## config.mk

```make
export PLATFORM = ihp-sg13g2
export DESIGN_NAME = linea_ctrl
export DESIGN_NICKNAME = d
export VERILOG_FILES = /design/src/rtl/linea_ctrl.sv
export SDC_FILE = /design/constraint.sdc
export NUM_CORES = 1
export LEC_CHECK = 0
export ABC_AREA = 1
export BUFFER_PORTS_ARGS = -buffer_cell sg13g2_buf_2
export CAP_MARGIN = 20
export CORE_MARGIN = 20
export CORE_UTILIZATION = 40
export DETAILED_ROUTE_END_ITERATION = 8
export HOLD_SLACK_MARGIN = 0.08
export MAX_ROUTING_LAYER = Metal4
export SYNTH_ARGS = -nofsm -noshare
export SYNTH_HDL_FRONTEND = slang
export SYNTH_SLANG_ARGS = --single-unit
```

## constraint.sdc

```tcl
create_clock -name clk -period 6.5 [get_ports clk]
set_clock_uncertainty 0.2 [all_clocks]
set_input_delay 0.65 -clock clk [delete_from_list [all_inputs] [get_ports clk]]
set_output_delay 0.65 -clock clk [all_outputs]
set_load 0.02 [all_outputs]
```

## src/rtl/linea_ctrl.sv

```systemverilog
// linea_ctrl: paddle line motion controller.
// Divides clk into a game tick. On each tick it moves the 10-bit line
// position from two button levels, switching to a faster step after a
// sustained press. It clamps to [Y_MIN, Y_MAX] and supports a recentre
// request.
// Ports:
//   clk, rst_n        clock, async active-low reset
//   en                enable; low freezes prescaler, state and position
//   btn_up, btn_dn    async button levels (up decreases linea, dn increases)
//   center            one-cycle recentre request
//   linea             registered line position
//   tick              registered one-cycle game tick
//   moving            state is not IDLE
//   at_limit          linea sits on Y_MIN or Y_MAX
module linea_ctrl #(
    parameter int DIV_BITS   = 17,
    parameter int Y_RESET    = 600,
    parameter int Y_MIN      = 16,
    parameter int Y_MAX      = 760,
    parameter int STEP       = 4,
    parameter int FAST_STEP  = 12,
    parameter int HOLD_TICKS = 8
) (
    input  logic       clk,
    input  logic       rst_n,
    input  logic       en,
    input  logic       btn_up,
    input  logic       btn_dn,
    input  logic       center,
    output logic [9:0] linea,
    output logic       tick,
    output logic       moving,
    output logic       at_limit
);

    localparam logic [1:0] S_IDLE = 2'd0;
    localparam logic [1:0] S_SLOW = 2'd1;
    localparam logic [1:0] S_FAST = 2'd2;
    localparam logic [1:0] S_RCTR = 2'd3;
    localparam int HW = $clog2(HOLD_TICKS + 1);

    logic                up_s1, up_s2, dn_s1, dn_s2;
    logic [DIV_BITS-1:0] presc;
    logic [1:0]          state;
    logic                dir_dn;
    logic [HW-1:0]       hold;
    logic                ctr_latch;

    logic [1:0]          nstate;
    logic [HW-1:0]       nhold;
    logic [HW-1:0]       hold_inc;
    logic                ndir;
    logic [9:0]          npos;
    logic                clr_latch;
    logic                req_up, req_dn;
    logic signed [11:0]  pos_s;
    logic signed [11:0]  diff;

    // Clamp a widened signed position into the playfield.
    function automatic logic [9:0] clamp_pos(input logic signed [11:0] p);
        if (p < Y_MIN)
            clamp_pos = 10'(Y_MIN);
        else if (p > Y_MAX)
            clamp_pos = 10'(Y_MAX);
        else
            clamp_pos = p[9:0];
    endfunction

    // Signed displacement: positive when moving down (increasing linea).
    function automatic logic signed [11:0] step_of(input logic down, input int mag);
        if (down)
            step_of = 12'(mag);
        else
            step_of = -12'(mag);
    endfunction

    // Next-state decode, applied only on an enabled tick
    always_comb begin
        req_up    = up_s2 & ~dn_s2;
        req_dn    = dn_s2 & ~up_s2;
        pos_s     = {2'b00, linea};
        diff      = 12'(Y_RESET) - pos_s;
        hold_inc  = hold + HW'(1);
        nstate    = state;
        nhold     = hold;
        ndir      = dir_dn;
        npos      = linea;
        clr_latch = 1'b0;

        if (state != S_RCTR && ctr_latch) begin
            // Pending recentre outranks any button request; entry tick does not move.
            nstate    = S_RCTR;
            nhold     = '0;
            clr_latch = 1'b1;
        end else begin
            case (state)
                S_IDLE: begin
                    if (req_up | req_dn) begin
                        nstate = S_SLOW;
                        ndir   = req_dn;
                        nhold  = HW'(1);
                        npos   = clamp_pos(pos_s + step_of(req_dn, STEP));
                    end
                end
                S_SLOW, S_FAST: begin
                    if (!(req_up | req_dn)) begin
                        nstate = S_IDLE;
                        nhold  = '0;
                    end else if (req_dn != dir_dn) begin
                        nstate = S_SLOW;
                        ndir   = req_dn;
                        nhold  = HW'(1);
                        npos   = clamp_pos(pos_s + step_of(req_dn, STEP));
                    end else if (state == S_SLOW) begin
                        nhold = hold_inc;
                        npos  = clamp_pos(pos_s + step_of(dir_dn, STEP));
                        if (hold_inc == HW'(HOLD_TICKS))
                            nstate = S_FAST;
                    end else begin
                        npos = clamp_pos(pos_s + step_of(dir_dn, FAST_STEP));
                    end
                end
                default: begin
                    // Land exactly on Y_RESET once within one fast step of it.
                    if (diff >= -FAST_STEP && diff <= FAST_STEP) begin
                        npos   = 10'(Y_RESET);
                        nstate = S_IDLE;
                    end else begin
                        npos = clamp_pos(pos_s + step_of(diff > 0, FAST_STEP));
                    end
                end
            endcase
        end
    end

    // Registered state: synchronizers, prescaler, FSM, outputs
    always_ff @(posedge clk or negedge rst_n) begin
        if (!rst_n) begin
            up_s1     <= 1'b0;
            up_s2     <= 1'b0;
            dn_s1     <= 1'b0;
            dn_s2     <= 1'b0;
            presc     <= '0;
            tick      <= 1'b0;
            state     <= S_IDLE;
            dir_dn    <= 1'b0;
            hold      <= '0;
            ctr_latch <= 1'b0;
            linea     <= 10'(Y_RESET);
            moving    <= 1'b0;
            at_limit  <= 1'b0;
        end else begin
            up_s1 <= btn_up;
            up_s2 <= up_s1;
            dn_s1 <= btn_dn;
            dn_s2 <= dn_s1;

            if (en) begin
                presc <= presc + DIV_BITS'(1);
                tick  <= &presc;
            end else begin
                tick  <= 1'b0;
            end

            if (en && tick) begin
                state    <= nstate;
                hold     <= nhold;
                dir_dn   <= ndir;
                linea    <= npos;
                moving   <= (nstate != S_IDLE);
                at_limit <= (npos == 10'(Y_MIN)) || (npos == 10'(Y_MAX));
            end

            // Requests arriving while already recentring are dropped.
            if (en && tick && clr_latch)
                ctr_latch <= 1'b0;
            else if (center && state != S_RCTR)
                ctr_latch <= 1'b1;
        end
    end

endmodule

```

==> reports/metrics.yaml, run 1 <==
status:
  status: "complete, no violations"
grt:
  grt_pass1_vias: 3932
  metal4_usage: 0.002071
  grt.overflow.total: 0
  grt.busiest_layer: "Metal2"
  grt_max_degree: 9
  use_metal3: 0.1038
  grt_pass1_wl_um: 23220
  grt_antenna_before_repair: 0
  track_usage: 0.08864
  gr-usage-metal2: 0.1553
clocking:
  cts.sinks: 42
  cts_max_path_buffers: 2
  cts_buffers: 9
  root_buffer: "buf_4"
  cts.repair.resized: 0
  cts.htree.levels: 3
  clkTransAtPathRegs_ns: 0.05
  clk_latency_ns: 0.23
  cts_tree: "done"
route:
  wl_per_cell_um: 22.18
  drtPass1Iterations: 4
  first_iter_violations: 194
  drc: 0
  vias: 3734
  viasPerCell: 5.918
  wl_um: 13990
  antenna_left: 0
cells_and_area:
  fin_nets: 633
  drive_gt1_frac: 0.1918
  fill_cells: 1124
  n_antenna_cell: 0
  area_growth_syn_to_layout_pct: 2.721
floorplan:
  core_area_mm2: 0.01721
  rows: 34
  fp.dieH_um: 174.2
  initial_core_util: 0.4184
  dieArea_mm2: 0.03034
  io_pins: 19
  die_x_um: 174.2
  taps: 0
power_and_ir_drop:
  powerDensity_mw_per_mm2: 73.10
  power_leakage_nw: 634.4
  irDropWorstVdd_mv: 0.6924
  total_power_w: 0.0005407
timing:
  period_share: 0.4289
  setup_viol: 0
  rsz0062_at_grt: "no"
  drv_fanout: 0
  hold_viol_final: 0
  period_needed_ns: 2.788
  drv_slew: 0
  tightest_slew_ns: 0.3338
  max_freq_mhz: 358.7
  final.setup.worst_slack_ns: 3.712
  fin_tns_setup_ns: 0
  slew_headroom: 0.8669
place:
  post-place-ws_ns: 3.749
  io_buffer_count: 18
  place_congestion: 0.6267
  hpwl_um: 11600
yosys:
  synth_area_mm2: 0.007201
  ys_seq_elements: 42
  ys_types: 32
  yosys_warnings: 1
  seq_area_frac_synth: 0.2857
  yosysTopAreaCell: "dfrbpq_1"
  synthCells: 593
  ys_top_cells_by_area: "dfrbpq_1 29%, nand2_1 14%, xnor2_1 7.9%"
  synth_nets: 599
  avgSynthCellArea_um2: 12.14
  synth_top_cell_area_share: 0.2857
critical_path:
  worstPathCellList: "inv_2 -> nand2_2 -> buf_1 -> buf_1 -> xnor2_1 -> inv_1 -> xnor2_1 -> nor2_1 -> nor2b_1 -> nand2_1 -> nor2_1 -> nand2_1 -> nand2_1 -> nand3_1 -> nand3_1 -> nor2b_2 -> nand2_2 -> nand3_1 -> nand2_2 -> nor3_2 -> nand3_1 -> nand2_1"
  cp-end-kind: "flip-flop"
  cpMaxStageDelayCell: "nand3_1"
  cp-start-kind: "flip-flop"
  ff2ff_path_depth: 22
  required_ns: 6.42
  path_max_fanout: 8
  crit_type: "flip-flop to flip-flop"
  cpPeakStageDelay_ns: 0.23
  cp_data_arrival_time_ns: 2.71
job:
  maxCapViolCount: 0
min_path:
  min_path_cells: 1
  min_path_type: "flip-flop to flip-flop"
## layout by cell type (no fill, tap or decap), types with 25 or more instances in the layout
master / Yosys / routed
inv_1: 53 / 59
dfrbpq_1: 42 / 42
nor2_1: 57 / 57
nand2_1: 136 / 136
a21oi_1: 32 / 32
nand2_2: 47 / 47
xnor2_1: 39 / 39
nand3_1: 46 / 46
o21ai_1: 25 / 25
## per-layer routing
metal | vias to the layer above | routed length (um) | share of wire
Metal1 | 1959 | - | -
Metal4 | 0 | 511 | 0.037
Metal2 | 1691 | 7137 | 0.51
Metal3 | 84 | 6345 | 0.45
Metal5 | - | 0 | 0
## registers in the layout, indices dropped and copies added, names as in the netlist
register and cells:
state 2, dir_dn 1, presc 17, ctr_latch 1
up_s1 1, dn_s2 1, tick 1, hold 4
linea 10, at_limit 1, dn_s1 1, up_s2 1
moving 1
## cell usage after synthesis
library cell  instances
nor2b_1              14
nand2b_1             10
a22oi_1               2
nor2_2               18
nor3_1                7
buf_2                 1
nor3_2                2
buf_1                 2
a21o_1                1
inv_4                 4
and3_1                1
inv_2                 7
nand3_1              46
buf_8                 8
inv_1                53
buf_4                 2
xor2_1               15
inv_8                 2
a21oi_1              32
nor4_2                1
buf_16                1
o21ai_1              25
xnor2_1              39
nor2_1               57
nand2_2              47
nand4_1               3
nand2b_2              2
nor2b_2               8
nor4_1                2
nand2_1             136
dfrbpq_1             42
a21oi_2               3
## report_power, final
group | switching (W) | total (W) | internal, W
clock | 0.0000610 | 0.000115 | 0.0000537
sequential | 0.00000855 | 0.000380 | 0.000372
combinational | 0.0000244 | 0.0000451 | 0.0000206
## final cells by class
cell class	instances	area, um2	area share
multi-input combinational	471	4438	0.6000
sequential	42	2058	0.2781
inverter	66	419.1	0.05666
timing repair buffer	37	319.3	0.04317
clock buffer	9	130.6	0.01766
clock inverter	6	32.66	0.004415
## kinds of logic (layout without fill, tap and decap cells)
family | Yosys count | after routing | synth area share
flops | 42 | 42 | 0.2857
simple gates | 354 | 354 | 0.4248
xor+xnor | 54 | 54 | 0.1088
compound gates | 63 | 63 | 0.08263
buf+inv | 80 | 118 | 0.09801
## per-stage QoR
step           utilization  std cells  cell area, um2  hold slack (ns)
6_report            0.4298        631            7397          0.08004
3_3_place_gp        0.4184        614            7201         -0.01531
2_1_floorplan            -        593            7201         -0.01642
4_1_cts             0.4298        631            7397          0.08540
3_5_place_dp        0.4184        614            7201         -0.01496
5_1_grt             0.4298        631            7397          0.09455
## worst paths after layout
kind                              to  slack [ns]       from
setup reg to reg            at_limit        3.71      up_s2
max in group asynchronous   linea[2]        4.87      rst_n
hold / removal             presc[11]        0.08  presc[11]
setup / recovery            at_limit        3.71      up_s2
hold reg to reg            presc[11]        0.08  presc[11]
min in group asynchronous  presc[16]        0.45      rst_n
## critical path, delay by kind of cell, from the launching register on
family,cells,cell delay [ns]
AND/OR/NAND/NOR,16,1.46
buffers and inverters,4,0.48
XOR/XNOR,2,0.32
flip-flops,1,0.21
## repair_timing
| item | 4_1_cts | 5_1_grt |
|---|---|---|
| hold buffers | 2 | 0 |
| setup buffers | 0 | 0 |
| endpoints found under the hold margin | 2 | 0 |
Power figures use the tool's default switching activity.
==> run 2: changes to the inputs <==
- ABC_AREA: 1 -> 0
- clock period: 6.5 -> 2.55 ns (I/O delays scaled with it)
==> reports/metrics.yaml, run 2 <==
status:
  status: "complete, no violations"
floorplan:
  core_area_mm2: 0.01888
  fp.dieH_um: 179.2
  dieArea_mm2: 0.03210
  die_x_um: 179.2
  taps: 0
  rows: 36
  initial_core_util: 0.4103
  io_pins: 19
cells_and_area:
  seq_area_mm2: 0.002063
  drive_gt1_frac: 0.1100
  final_cell_count_no_fill: 673
  final_common_cell: "buf_1"
  postLayoutCoreUtil: 0.4455
  fin_nets: 675
  regMostFlops: "presc"
  largest_reg_flops: 17
  mostFrequentLayoutCells: "68 x buf_1, 66 x nand2_1, 56 x o21ai_1, 47 x nor2_1, 39 x dfrbpq_1"
  fill_cells: 1203
  n_antenna_cell: 0
  fin_area_mm2: 0.008410
  reg.largest.list: "presc (17), linea (10), hold (4)"
  multiInputGateArea_mm2: 0.005068
  area_growth_syn_to_layout_pct: 8.573
timing:
  max_freq_mhz: 404.0
  fin_tns_setup_ns: 0
  drv_slew: 0
  slew_headroom: 0.8612
  period_share: 0.9706
  setup_viol: 0
  tightest_slew_ns: 0.3480
  drv_fanout: 0
  period_needed_ns: 2.475
  hold_viol_final: 0
yosys:
  ys.flop_type: "dfrbpq_1"
  synthCells: 600
  seq_area_frac_synth: 0.2657
  synth_area_mm2: 0.007746
  avgSynthCellArea_um2: 12.91
  synth_top_cell_area_share: 0.2657
  ys_seq_elements: 42
  yosys_warnings: 1
  yosysMostFrequentCell: "nand2_1"
  ys_top_cells_by_area: "dfrbpq_1 27%, o21ai_1 6.6%, nand2_1 6.3%"
  ys_types: 37
  yosysTopAreaCell: "dfrbpq_1"
  synthTopCellsByCount: "67 x nand2_1, 56 x o21ai_1, 48 x nor2_1, 42 x dfrbpq_1, 39 x a21oi_1"
  synth_nets: 606
place:
  hpwl_um: 15270
  place_congestion: 0.6695
  postPlaceCellArea_mm2: 0.007889
  io_buffer_count: 18
  dp.cells: 644
clocking:
  cts.htree.levels: 3
  cts_max_path_buffers: 2
  clkTransAtPathRegs_ns: 0.03
  cts.sinks: 42
  cts_buffers: 9
  cts_tree: "done"
  clk_latency_ns: 0.17
  root_buffer: "buf_8"
critical_path:
  reg2reg_slack_ns: 0.07
  cp-start-kind: "flip-flop"
  cpMaxStageDelayCell: "dfrbpq_1"
  crit_cells: 13
  path_max_fanout: 8
  cpPeakStageDelay_ns: 0.23
  crit_type: "flip-flop to flip-flop"
  worst_path_dominant_cell_family: "simple AND/OR/NAND/NOR gates"
  cp-end-kind: "flip-flop"
  worstPathCellList: "buf_2 -> nand3_1 -> nor4_2 -> or3_1 -> and3_1 -> mux2_1 -> o21ai_1 -> buf_1 -> a21oi_1 -> nor4_2 -> buf_1 -> nand3_1 -> o21ai_1"
  required_ns: 2.37
  cp_data_arrival_time_ns: 2.30
  ff2ff_path_depth: 13
  path_buf_inv: 3
route:
  wl_um: 18890
  first_iter_violations: 435
  antenna_left: 0
  drc: 0
  vias: 4846
  viasPerCell: 7.201
  wl_per_cell_um: 28.07
  drtPass1Iterations: 5
grt:
  grt_pass1_vias: 4575
  grt_antenna_before_repair: 0
  track_usage: 0.1106
  grt.overflow.total: 0
  grt_pass1_wl_um: 29500
  grt_max_degree: 9
power_and_ir_drop:
  total_power_w: 0.001537
  netSwitchingPower_w: 0.0002719
  p_comb_frac: 0.067
  power_leakage_nw: 687.4
  irDropWorstVdd_mv: 4.099
  powerDensity_mw_per_mm2: 182.7
  p_clk_frac: 0.299
  switching_share: 0.1769
  intPower_w: 0.001264
  seqPwrFrac: 0.634
min_path:
  min_path_cells: 1
  min_path_type: "flip-flop to flip-flop"
job:
  maxCapViolCount: 0
-- run 2: power by group through the flow --
| stage | registers, W | clock network, W | logic, W |
|---|---|---|---|
| after floorplan | 0.000977 | 0 | 0.0000666 |
| after global placement | 0.000980 | 0 | 0.0000942 |
| after detailed placement | 0.000983 | 0 | 0.0000962 |
| after CTS | 0.000975 | 0.000467 | 0.000102 |
| after global routing | 0.000978 | 0.000494 | 0.000115 |
| final | 0.000974 | 0.000459 | 0.000104 |
-- run 2: final timing paths --
check / start / endpoint
max: dir_dn / linea[3]
min: presc[1] / presc[1]
max reg2reg: dir_dn / linea[3]
min reg2reg: presc[1] / presc[1]
max in group asynchronous: rst_n / up_s2
min in group asynchronous: rst_n / presc[4]
-- run 2: cell type report --
type	count	area share
multi-input combinational	488	0.6026
clock buffer	9	0.02524
clock inverter	6	0.003883
sequential	42	0.2453
inverter	21	0.01402
timing repair buffer	107	0.1090
-- run 2: cells by family (layout without fill, tap and decap cells) --
logic type                after synthesis  count (layout)  share of synthesized area
AOI/OAI and AO/OA                     140             140                     0.1822
DFF                                    42              42                     0.2657
xor gates and xnor gates               42              42                    0.07872
and+or+nand+nor                       296             296                     0.3580
buffers and inverters                  70             143                    0.09207
muxes                                  10              10                    0.02343
-- run 2: worst register-to-register path, stage delays in order (launching register included) --
cell and delay, ns:
dfrbpq_1 0.23, buf_2 0.16, nand3_1 0.17, nor4_2 0.16, or3_1 0.13, and3_1 0.13
mux2_1 0.16, o21ai_1 0.08, buf_1 0.15, a21oi_1 0.14, nor4_2 0.21, buf_1 0.13
nand3_1 0.16, o21ai_1 0.11
-- run 2: layer usage --
| metal | track usage | wire length (um) | vias to the layer above |
|---|---|---|---|
| Metal4 | 0.004132 | 1640 | 0 |
| Metal2 | 0.1925 | 8678 | 2281 |
| Metal3 | 0.1297 | 8574 | 284 |
| Metal1 | - | - | 2281 |
| Metal5 | - | 0 | - |
-- run 2: metrics by stage --
step | hold slack, ns | setup slack (ns)
6_report | 0.07670 | 0.07491
5_1_grt | 0.09647 | -0.03766
4_1_cts | 0.08114 | 0.05078
3_5_place_dp | -0.01578 | 0.07019
3_3_place_gp | -0.01565 | 0.07399
2_1_floorplan | -0.01642 | 0.3479
-- run 2: what timing repair did --
item | CTS | global route
hold endpoints to repair | 6 | 0
resized for setup | 0 | 23
endpoints found under the setup margin | 0 | 8
setup buffers | 0 | 8
hold buffers | 6 | 0
==> run 3: changes to the inputs <==
- CELL_PAD_IN_SITES_DETAIL_PLACEMENT: default -> 0
- CELL_PAD_IN_SITES_GLOBAL_PLACEMENT: default -> 1
- PLACE_DENSITY_LB_ADDON: default -> 0.1
==> reports/metrics.yaml, run 3 (synthesis gave the netlist of run 2 again) <==
timing:
  fin_tns_setup_ns: 0
  period_needed_ns: 2.457
  rsz0062_at_grt: "no"
  slew_headroom: 0.8745
  drv_slew: 0
  tightest_slew_ns: 0.3147
  hold_viol_final: 0
  max_freq_mhz: 407.0
  period_share: 0.9635
  drv_fanout: 0
  setup_viol: 0
grt:
  track_usage: 0.1228
  grt_antenna_before_repair: 0
  grt_pass1_wl_um: 31730
  grt.overflow.total: 0
  grt_pass1_vias: 4683
  grt_max_degree: 9
power_and_ir_drop:
  irDropWorstVdd_mv: 4.120
  switching_share: 0.1871
  p_clk_frac: 0.306
  power_leakage_nw: 681.4
  intPower_w: 0.001266
  seqPwrFrac: 0.625
  powerDensity_mw_per_mm2: 181.7
  p_comb_frac: 0.068
  netSwitchingPower_w: 0.0002916
status:
  status: "complete, no violations"
cells_and_area:
  fin_area_mm2: 0.008577
  reg.largest.list: "presc (17), linea (10), hold (4)"
  n_antenna_cell: 0
  area_growth_syn_to_layout_pct: 10.73
  largest_reg_flops: 17
  mostFrequentLayoutCells: "82 x buf_1, 66 x nand2_1, 56 x o21ai_1, 47 x nor2_1, 40 x dfrbpq_1"
  regMostFlops: "presc"
  fin_nets: 692
  final_cell_count_no_fill: 690
  drive_gt1_frac: 0.1130
  final_common_cell: "buf_1"
critical_path:
  reg2reg_slack_ns: 0.09
  cp_data_arrival_time_ns: 2.30
  cp-start-kind: "flip-flop"
  required_ns: 2.40
  crit_type: "flip-flop to flip-flop"
  path_max_fanout: 7
  cp-end-kind: "flip-flop"
clocking:
  clk_latency_ns: 0.18
  clkTransAtPathRegs_ns: 0.03
  cts.htree.levels: 3
  root_buffer: "buf_8"
  cts_tree: "done"
  cts.sinks: 42
  cts_max_path_buffers: 2
  cts_buffers: 9
route:
  wl_per_cell_um: 30.17
  first_iter_violations: 386
  vias: 4745
  wl_um: 20820
  drtPass1Iterations: 5
  drc: 0
  viasPerCell: 6.877
  antenna_left: 0
floorplan:
  die_x_um: 179.2
  taps: 0
  io_pins: 19
  dieArea_mm2: 0.03210
  initial_core_util: 0.4103
  core_area_mm2: 0.01888
  fp.dieH_um: 179.2
  rows: 36
place:
  place_congestion: 0.6244
  postPlaceCellArea_mm2: 0.008069
  io_buffer_count: 18
  hpwl_um: 16670
  dp.cells: 662
min_path:
  min_path_type: "flip-flop to flip-flop"
job:
  maxCapViolCount: 0
==> run 3: layout make-up <==
type                    instances  area, um2
multi-input cells             488       5068
clock buffers                   9      212.3
fillers                      1194      10300
repair buffers                124       1085
flip-flops and latches         42       2061
inverters                      21      117.9
clock inverters                 6      32.66
==> run 3: power by group through the flow <==
stage          combinational [W]  sequential, W  clock [W]
2_1_floorplan          0.0000666       0.000977          0
3_3_place_gp           0.0000981       0.000981          0
3_5_place_dp            0.000102       0.000982          0
4_1_cts                 0.000106       0.000975   0.000487
5_1_grt                 0.000119       0.000980   0.000513
6_report                0.000107       0.000975   0.000477
==> run 3: timing repair <==
action                                  in CTS  in global routing
resized for setup                            1                 21
endpoints found under the setup margin       1                  8
pin swaps                                    0                  7
setup buffers                                0                  7
hold endpoints to repair                     6                  0
hold buffers                                 6                  0
==> run 3: worst max-delay path: stages, from the launching register on <==
cell	delay, ns
dfrbpq_1	0.21
buf_2	0.15
and3_1	0.21
nand2_1	0.09
a21o_2	0.18
and4_1	0.14
or3_1	0.19
a221oi_1	0.15
buf_1	0.14
and2_1	0.12
or4_1	0.10
a221oi_1	0.11
or4_1	0.25
o21ai_1	0.08
==> run 3: per-stage QoR <==
step	power (W)	utilization	hold slack (ns)	setup slack, ns
5_1_grt	0.001612	0.4543	0.08154	0.005320
6_report	0.001559	0.4543	0.08026	0.09306
2_1_floorplan	0.001043	-	-0.01642	0.3479
3_3_place_gp	0.001079	0.4274	-0.01509	0.05430
3_5_place_dp	0.001084	0.4274	-0.01197	-0.001114
4_1_cts	0.001569	0.4458	0.08032	0.02974
==> run 3: path summary, 6_finish.rpt <==
| kind | from | end | cells after the start |
|---|---|---|---|
| max | linea[2] | at_limit | 13 |
| min | presc[12] | presc[12] | 1 |
| max reg2reg | linea[2] | at_limit | 13 |
| min reg2reg | presc[12] | presc[12] | 1 |
| max in group asynchronous | rst_n | up_s2 | 3 |
| min in group asynchronous | rst_n | presc[8] | 1 |
==> run 3: layer usage <==
| metal | track usage | wire (um) | vias up |
|---|---|---|---|
| Metal1 | - | - | 2315 |
| Metal2 | 0.2176 | 10180 | 2230 |
| Metal3 | 0.1441 | 9469 | 200 |
| Metal4 | 0.0004274 | 1169 | 0 |
| Metal5 | - | 0 | - |
